===== src/rtl/p_s_converter_if.sv =====
`default_nettype none
// ============================================================================
//  Module      : p_s_converter_if
//  Description : Load handshake and serial output bundle for p_s_converter.
//                master = word source / line observer, slave = converter.
//  Revision    : 1.0 - initial release
// ============================================================================
interface p_s_converter_if #(
    parameter int C_BITS_IN = 8
);
    logic [C_BITS_IN-1:0] D;
    logic                 LOAD_VALID;
    logic                 LOAD_READY;
    logic                 Q;
    logic                 Q_VALID;
    logic                 FRAME;
    logic                 UNDERRUN;

    modport master (
        output D, LOAD_VALID,
        input  LOAD_READY, Q, Q_VALID, FRAME, UNDERRUN
    );

    modport slave (
        input  D, LOAD_VALID,
        output LOAD_READY, Q, Q_VALID, FRAME, UNDERRUN
    );
endinterface
`default_nettype wire


===== src/rtl/p_s_converter.sv =====
`default_nettype none
// ============================================================================
//  Module      : p_s_converter
//  Description : Parallel-to-serial transmitter. One-word holding buffer fed
//                by a valid/ready handshake; at every frame boundary the
//                buffered word is shifted out MSB first, one bit per clock.
//  Revision    : 1.0 - initial release
// ============================================================================
module p_s_converter #(
    parameter int C_BITS_IN      = 8,
    parameter int C_FRAME_CYCLES = 250
) (
    input  wire logic            CK,
    input  wire logic            RST,
    p_s_converter_if.slave       bus
);

    localparam int FC_W  = (C_FRAME_CYCLES > 1) ? $clog2(C_FRAME_CYCLES) : 1;
    localparam int CNT_W = (C_BITS_IN > 1) ? $clog2(C_BITS_IN) : 1;

    localparam logic [FC_W-1:0]  c_FC_LAST  = FC_W'(C_FRAME_CYCLES - 1);
    localparam logic [CNT_W-1:0] c_CNT_LAST = CNT_W'(C_BITS_IN - 1);

    localparam logic [0:0] c_IDLE  = 1'b0;
    localparam logic [0:0] c_SHIFT = 1'b1;

    logic [FC_W-1:0]      r_fc;
    logic [C_BITS_IN-1:0] r_hold;
    logic                 r_full;
    logic [C_BITS_IN-1:0] r_shift;
    logic [CNT_W-1:0]     r_cnt;
    logic [0:0]           r_state;
    logic                 r_q;
    logic                 r_q_valid;
    logic                 r_frame;
    logic                 r_underrun;

    logic w_boundary;
    logic w_accept;
    logic w_slot;
    logic w_xfer;

    assign w_boundary = (r_fc == c_FC_LAST);
    // Full flag alone gates acceptance, so a boundary edge that empties the
    // buffer can never also accept into it.
    assign w_accept   = bus.LOAD_VALID && !r_full;
    // A boundary may start a word only when no word is in flight, or on the
    // final bit (gapless case when frame length equals word length).
    assign w_slot     = (r_state == c_IDLE) || (r_cnt == '0);
    assign w_xfer     = w_boundary && w_slot && r_full;

    // Free-running frame counter, wraps at the frame period.
    always_ff @(posedge CK or posedge RST) begin
        if (RST) begin
            r_fc <= '0;
        end else if (w_boundary) begin
            r_fc <= '0;
        end else begin
            r_fc <= r_fc + FC_W'(1);
        end
    end

    // Holding register: emptied by a frame transfer, filled by an accept.
    always_ff @(posedge CK or posedge RST) begin
        if (RST) begin
            r_hold <= '0;
            r_full <= 1'b0;
        end else if (w_accept) begin
            r_hold <= bus.D;
            r_full <= 1'b1;
        end else if (w_xfer) begin
            r_full <= 1'b0;
        end
    end

    // Shift state machine with registered serial outputs.
    always_ff @(posedge CK or posedge RST) begin
        if (RST) begin
            r_shift    <= '0;
            r_cnt      <= '0;
            r_state    <= c_IDLE;
            r_q        <= 1'b0;
            r_q_valid  <= 1'b0;
            r_frame    <= 1'b0;
            r_underrun <= 1'b0;
        end else begin
            r_frame    <= 1'b0;
            r_underrun <= 1'b0;
            if (w_boundary && w_slot) begin
                if (r_full) begin
                    r_shift   <= r_hold;
                    r_cnt     <= c_CNT_LAST;
                    r_state   <= c_SHIFT;
                    r_q       <= r_hold[C_BITS_IN-1];
                    r_q_valid <= 1'b1;
                    r_frame   <= 1'b1;
                end else begin
                    r_state    <= c_IDLE;
                    r_q        <= 1'b0;
                    r_q_valid  <= 1'b0;
                    r_underrun <= 1'b1;
                end
            end else if (r_state == c_SHIFT) begin
                if (r_cnt == '0) begin
                    r_state   <= c_IDLE;
                    r_q       <= 1'b0;
                    r_q_valid <= 1'b0;
                end else begin
                    r_shift   <= {r_shift[C_BITS_IN-2:0], 1'b0};
                    r_cnt     <= r_cnt - CNT_W'(1);
                    r_q       <= r_shift[C_BITS_IN-2];
                    r_q_valid <= 1'b1;
                end
            end else begin
                r_q       <= 1'b0;
                r_q_valid <= 1'b0;
            end
        end
    end

    assign bus.LOAD_READY = ~r_full;
    assign bus.Q          = r_q;
    assign bus.Q_VALID    = r_q_valid;
    assign bus.FRAME      = r_frame;
    assign bus.UNDERRUN   = r_underrun;

endmodule
`default_nettype wire


===== src/flat_wrapper.sv =====
// flat-port wrapper written by rule: the top's interface ports become plain ports
module p_s_converter_flat 
#(
    parameter int C_BITS_IN      = 8,
    parameter int C_FRAME_CYCLES = 250
)
  (CK, RST, bus_D, bus_LOAD_VALID, bus_LOAD_READY, bus_Q, bus_Q_VALID, bus_FRAME, bus_UNDERRUN);
  p_s_converter_if #(.C_BITS_IN(C_BITS_IN)) bus_i ();
  input  wire logic CK;
  input  wire logic RST;
  input wire logic [$bits(bus_i.D)-1:0] bus_D;
  input wire logic [$bits(bus_i.LOAD_VALID)-1:0] bus_LOAD_VALID;
  output wire logic [$bits(bus_i.LOAD_READY)-1:0] bus_LOAD_READY;
  output wire logic [$bits(bus_i.Q)-1:0] bus_Q;
  output wire logic [$bits(bus_i.Q_VALID)-1:0] bus_Q_VALID;
  output wire logic [$bits(bus_i.FRAME)-1:0] bus_FRAME;
  output wire logic [$bits(bus_i.UNDERRUN)-1:0] bus_UNDERRUN;
  assign bus_i.D = bus_D;
  assign bus_i.LOAD_VALID = bus_LOAD_VALID;
  assign bus_LOAD_READY = bus_i.LOAD_READY;
  assign bus_Q = bus_i.Q;
  assign bus_Q_VALID = bus_i.Q_VALID;
  assign bus_FRAME = bus_i.FRAME;
  assign bus_UNDERRUN = bus_i.UNDERRUN;
  p_s_converter #(.C_BITS_IN(C_BITS_IN), .C_FRAME_CYCLES(C_FRAME_CYCLES)) u_core (.CK(CK), .RST(RST), .bus(bus_i));
endmodule

===== config.mk =====
export PLATFORM = ihp-sg13g2
export DESIGN_NAME = p_s_converter_flat
export DESIGN_NICKNAME = d
export VERILOG_FILES = /design/src/rtl/p_s_converter_if.sv /design/src/rtl/p_s_converter.sv /design/src/flat_wrapper.sv
export SDC_FILE = /design/constraint.sdc
export NUM_CORES = 1
export LEC_CHECK = 0
export BUFFER_PORTS_ARGS = -buffer_cell sg13g2_buf_2
export CELL_PAD_IN_SITES_DETAIL_PLACEMENT = 1
export CELL_PAD_IN_SITES_GLOBAL_PLACEMENT = 2
export CORE_ASPECT_RATIO = 1.25
export CORE_MARGIN = 20
export CORE_UTILIZATION = 35
export DETAILED_ROUTE_END_ITERATION = 6
export GPL_TIMING_DRIVEN = 0
export PLACE_DENSITY_LB_ADDON = 0.1
export SYNTH_ARGS = -nofsm -noshare
export SYNTH_HDL_FRONTEND = slang
export SYNTH_SLANG_ARGS = --single-unit
export TNS_END_PERCENT = 5

===== constraint.sdc =====
create_clock -name CK -period 1 [get_ports CK]
set_input_delay 0.1 -clock CK [delete_from_list [all_inputs] [get_ports CK]]
set_output_delay 0.1 -clock CK [all_outputs]
set_load 0.03 [all_outputs]

=== Word-level counts from Yosys, hierarchy flattened ===
Cells that the tools add are included.

* Add/sub/neg operators: 2
* Multipliers: 0
* Div/mod/pow operators: 0
* $lt $le $gt $ge: 0
* Eq/ne operators: 3
* Shift operators: 0
* Multiplexer cells: 22
* Bitwise operators: 2
* Reductions and logical operators: 9

{| class="wikitable"
|+ Operators by type and width
! operator !! number
|-
| $mux 7 || 4
|-
| $mux 1 || 13
|-
| $mux 3 || 4
|-
| $add 8x1->8 const B || 1
|-
| $eq 8x8->1 const B || 1
|-
| $mux 8 || 1
|-
| $ne 2x1->1 const B || 2
|-
| $reduce_bool 2->1 || 2
|-
| $logic_and 1x1->1 || 3
|-
| $logic_not 3->1 || 1
|-
| $reduce_and 3->1 || 1
|-
| $sub 3x1->3 const B || 1
|-
| $not 1->1 || 2
|-
| $logic_not 1->1 || 1
|-
| $logic_or 1x1->1 || 1
|}

* Flip-flop bits (word level): 31
* Bits in latches: 0
* Memory bits (writable): 0
* ROM bits: 0
* Bits of input ports: 11
* Output and inout bits: 5
* Word-level logic and storage cells: 47
* Memories kept: 0

=== Logic depth before layout (Yosys ltp) ===
* Depth after elaboration: 6
* Depth in mapped cells: 5
* Gate-level depth less buffers: 4

=== Least setup slack after synthesis ===
No wires, ideal clock.

* Path type: reg2reg
* Start: register u_core.r_fc[5]
* End: register u_core.r_q (netlist: u_core.bus.Q)
* Library setup time: 0.130 ns
* Arrival: 0.900 ns
* Path slack: -0.030 ns
* Cell stages (with the launch flop): 5
* Path buffers: 0
* Period minus slack after synthesis: 1.030 ns
* Path through: dfrbpq_1 -> nand4_1 -> nor4_2 -> nand3_1 -> o21ai_1

* Longest elaborated chain between the ends: 3

{| class="wikitable"
|+ Ends and longest elaborated chain
! element !! RTL line !! RTL
|-
| start, declared || p_s_converter.sv:27 || <nowiki>logic [FC_W-1:0] r_fc;</nowiki>
|-
| start signal, assigned || p_s_converter.sv:59 || <nowiki>r_fc <= r_fc + FC_W'(1);</nowiki>
|-
| $eq 8x8->1 || p_s_converter.sv:43 || <nowiki>assign w_boundary = (r_fc == c_FC_LAST);</nowiki>
|-
| $logic_and 1x1->1 || p_s_converter.sv:89 || <nowiki>if (w_boundary && w_slot) begin</nowiki>
|-
| $mux 1 || p_s_converter.sv:89 ||
|-
| end signal, assigned || p_s_converter.sv:94 || <nowiki>r_q <= r_hold[C_BITS_IN-1];</nowiki>
|-
| end signal, assigned || p_s_converter.sv:111 || <nowiki>r_q <= r_shift[C_BITS_IN-2];</nowiki>
|-
| end, declared || p_s_converter.sv:33 || <nowiki>logic r_q;</nowiki>
|}

Every way passes these cells.
A chain may end at the register's enable or synchronous reset.

=== Worst setup path after layout ===
* Start: register u_core.r_fc[4]
* End: register u_core.r_shift[3]

* Longest elaborated chain between the ends: 4
* Elaborated cells on any way between the ends: 7

{| class="wikitable"
|+ Ends and longest elaborated chain
! element !! RTL line !! RTL
|-
| $eq 8x8->1 (*) || p_s_converter.sv:43 ||
|-
| $logic_and 1x1->1 (*) || p_s_converter.sv:89 ||
|-
| $ne 2x1->1 (no line) / $reduce_bool 2->1 (equally long branches) || -- ||
|-
| $reduce_and 3->1 (no line) || -- ||
|-
| end signal, assigned || p_s_converter.sv:91 || <nowiki>r_shift <= r_hold;</nowiki>
|-
| end signal, assigned || p_s_converter.sv:109 || <nowiki>r_shift <= {r_shift[C_BITS_IN-2:0], 1'b0};</nowiki>
|-
| end, declared || p_s_converter.sv:30 || <nowiki>logic [C_BITS_IN-1:0] r_shift;</nowiki>
|}

Every way passes the cells marked *; elsewhere a longest branch is shown, timed or not.

==> summary.md <==
| Metric | Value |
|---|---|
| Run status | completed |
| Fillcell total | 467 |
| Library cell contributing the largest single delay on the critical path | sg13g2_dfrbpq_2 |
| Category of the worst setup path capture point | register |
| Final RePlAce weighted congestion | 0.473 |
| Cell class contributing the biggest share of worst-path delay | simple AND/OR/NAND/NOR gates |
| Number of inserted diodes | 0 |
| R2R setup slack | ~2.5 ps |
| Clock Sink Count | 31 |
| Cell area power density | 855 nW/um^2 |
| Number of input and output port buffers inserted | 15 |
| Max Clock Freq | 1.00 GHz |
| R2R Path End | u_core.r_shift[3]$_DFFE_PP0P_ |
| Core outline area | slightly below 7000 sq um |
| Avg Synthesized Cell Area | between 15 and 20 sq um |
| MaxCap Viol Count | 0 |
| Min Clock Period, post-route | about 1000 ps |
| Number of register bits inferred by synthesis | 31 |
| Crit path max fanout | 8 |
| Initial antenna violation count | 0 |
| Final Hold Fails | 0 |
| # IOs | 16 |
| Cts bufs inserted | 9 |
| Worst hold-check slack | 71.5 ps |
| TritonCTS clock tree | built |
| Tot GR Track Use | 0.0488 |
| Slew Limit Headroom | 0.903 |
| Top library cells by usage in the layout, fill and taps aside | 26 x sg13g2_buf_1, 26 x sg13g2_dfrbpq_1, 21 x sg13g2_buf_2, 19 x sg13g2_nand3_1, 14 x sg13g2_nand2_1 |
| Peak supply drop | 3.43 mV |
| Proportion of layout cells with a drive suffix above 1 | 0.255 |
| Arrival time of data at the critical path endpoint | 1100 ps |
| Post-synthesis to final-layout area growth | 24.0% |
| RSZ-0062 raised after global routing | true |
| Number of instances in the synthesized netlist | 128 |
| Share of the yosys chip area belonging to registers | 0.615 |
| Tap Count | 0 |
| Max H-tree Level | 3 |
| Height of the die | 134 um |
| Critical path cell sequence | nand4_1 > buf_2 > nor4_2 > buf_8 > nand3_1 > nand3_1 |
| Post-route setup slack | 2.49 ps |
| Startpoint of the worst-slack reg-to-reg timing path | u_core.r_fc[4]$_DFF_PP0_ |
| Count of standard-cell rows | 24 |
| Clock latency at the later pin of the worst-skew pair | approximately 220 ps |
| Starting Density | 0.364 |
| Number of stages on the worst hold path | 2 |
| Min-delay src | bus_D[5] |
| Minimum setup slack after placement | -257 ps |
| Final count of pins violating max slew | 0 |
| Final worst path period share | 0.998 |
| Total half-perimeter wirelength after legalization and detailed placement | 3420 um |
| Setup Viol. Count Final | 0 |
| Average detailed-routed wire length per instance | 26.7 um |
| Aggregate routed wire length | 4910 um |
| Setup Skew | 3.83 ps |
| Die X-Extent | approximately 120 um |
| Crit path top cell by count | sg13g2_nand3_1 |
| Area post-placement | 2680 sq um |
| Wire length of the first global-routing pass | between 7000 and 8000 um |
| Net Count, Synth | 139 |
| Maximum buffer depth of the clock tree | 2 |
| Count of cell types in the netlist | 22 |
| Vias per inst | 6.05 |
| Logic depth of the worst register-to-register path | 6 |
| Bufs and invs on worst path | 2 |
| Drt pass-1 iters | 4 |
| Vias in the first global route | between 1000 and 1500 |
| Crit Path Category | register to register |
| Min-Delay Endpoint | u_core.r_hold[5]$_DFFE_PP0P_ |
| Number of DRC markers after the initial detailed-route iteration | 84 |
| Final antenna-violating net count | 0 |
| CTS clk-pin slew, worst paths | roughly 40 ps |
| Path category of the worst min-delay check | input pin to register |
| Via count | ~1100 |
| Maximum number of pins on one net before global-route repair | 9 |
| Slew at the pin with the worst max-slew slack | 243 ps |
| Area of the die | 15400 sq um |
| Total grt overflow | 0 |
| Delay of the slowest cell on the worst path | approximately 200 ps |
| Post-route standard cell area excluding fillers | 3060 sq um |
| Sort of element at the start of the critical path | register |
| Number of max-fanout violations in the final report | 0 |
| Static leakage | 0.232 uW |
| Post-route DRC violation count | 0 |
| CTS hold repair buffers | 0 |
| Final core area utilization | 0.451 |
| Yosys synthesis warning count | 1 |
| Fin nets | between 150 and 200 |
| Syn Std Cell Area | 2470 sq um |
| Worst EP required | 1100 ps |
| Root Driver | sg13g2_buf_4 |
-- where the power goes --
group	internal [uW]	switching [uW]	total (uW)
registers	1820	46.4	1870
logic	76.9	44.9	122
clock network	331	294	626
-- flip-flops by register name, indices dropped and copies added, names as in the netlist --
signal               cells
u_core.r_fc              8
u_core.r_hold            8
u_core.r_shift           7
u_core.r_cnt             3
u_core.bus.FRAME         1
u_core.bus.Q             1
u_core.bus.UNDERRUN      1
u_core.r_full            1
u_core.r_state           1
-- final cells by class --
cell class              count  area [sq um]  share of cell area
plain buffers               4          30.8              0.0101
clock buffers               9           131              0.0427
clock inverters             1          5.44             0.00178
inverters                   5          27.2             0.00889
multi-input cells          88           929               0.303
flip-flops and latches     31          1530               0.499
repair buffers             46           410               0.134
-- kinds of logic (layout without fill, tap and decap cells) --
kind of cell	Yosys count	count (layout)	share of synthesized area
mux	8	8	0.0588
buf+inv	9	65	0.0228
compound gates	16	16	0.0654
xor+xnor	4	4	0.0235
flops	31	31	0.615
simple gates	60	60	0.215
-- per-layer routing --
layer | global-route usage | vias to the layer above | wire [um]
Metal3 | 0.0696 | 6 | 2040
Metal5 | 0 | - | 0
Metal2 | 0.132 | 523 | 2850
Metal1 | - | 585 | -
Metal4 | 0 | 0 | 18
-- stage by stage --
step                power [uW]  setup TNS, ps  cells
floorplan                 1950          -17.0    128
global placement          1990          -6540    143
detailed placement        2010          -2920    153
CTS                       2630          -17.4    184
global route              2700           -890    184
finish                    2620              0    184
-- worst max-delay path by stage --
stage / start / endpoint / slack (ps) / depth (start not counted)
finish: u_core.r_fc[4]$_DFF_PP0_ / u_core.r_shift[3]$_DFFE_PP0P_ / 2 / 6
global route: u_core.r_fc[4]$_DFF_PP0_ / u_core.r_shift[4]$_DFFE_PP0P_ / -90 / 6
CTS: u_core.r_fc[4]$_DFF_PP0_ / u_core.r_shift[5]$_DFFE_PP0P_ / -8 / 6
detailed placement: u_core.r_fc[3]$_DFF_PP0_ / u_core.bus.Q$_DFF_PP0_ / -260 / 5
global placement: u_core.r_fc[3]$_DFF_PP0_ / u_core.r_shift[2]$_DFFE_PP0P_ / -260 / 4
floorplan: u_core.r_fc[3]$_DFF_PP0_ / u_core.r_shift[2]$_DFFE_PP0P_ / -3 / 4
-- cell usage after synthesis, drive strengths merged --
library cell,n,area share
nand3,19,0.070
and3,2,0.010
buf,4,0.012
a21oi,5,0.021
nand4,2,0.0088
nor4,1,0.0088
nand2b,4,0.015
inv,5,0.011
and4,1,0.0059
and2,1,0.0037
nor2b,3,0.011
mux2,8,0.059
nand2,16,0.047
a22oi,2,0.0088
xnor2,2,0.012
xor2,2,0.012
nor2,8,0.024
nor3,3,0.011
dfrbpq,31,0.62
a21o,2,0.010
o21ai,7,0.026
-- repair_timing --
| action | CTS | global route |
|---|---|---|
| resized for setup | 17 | 8 |
| pin swaps | 13 | 12 |
| setup buffers | 23 | 1 |
| hold endpoints to repair | 0 | 0 |
| setup endpoints to repair | 16 | 22 |
Power figures use the tool's default switching activity.
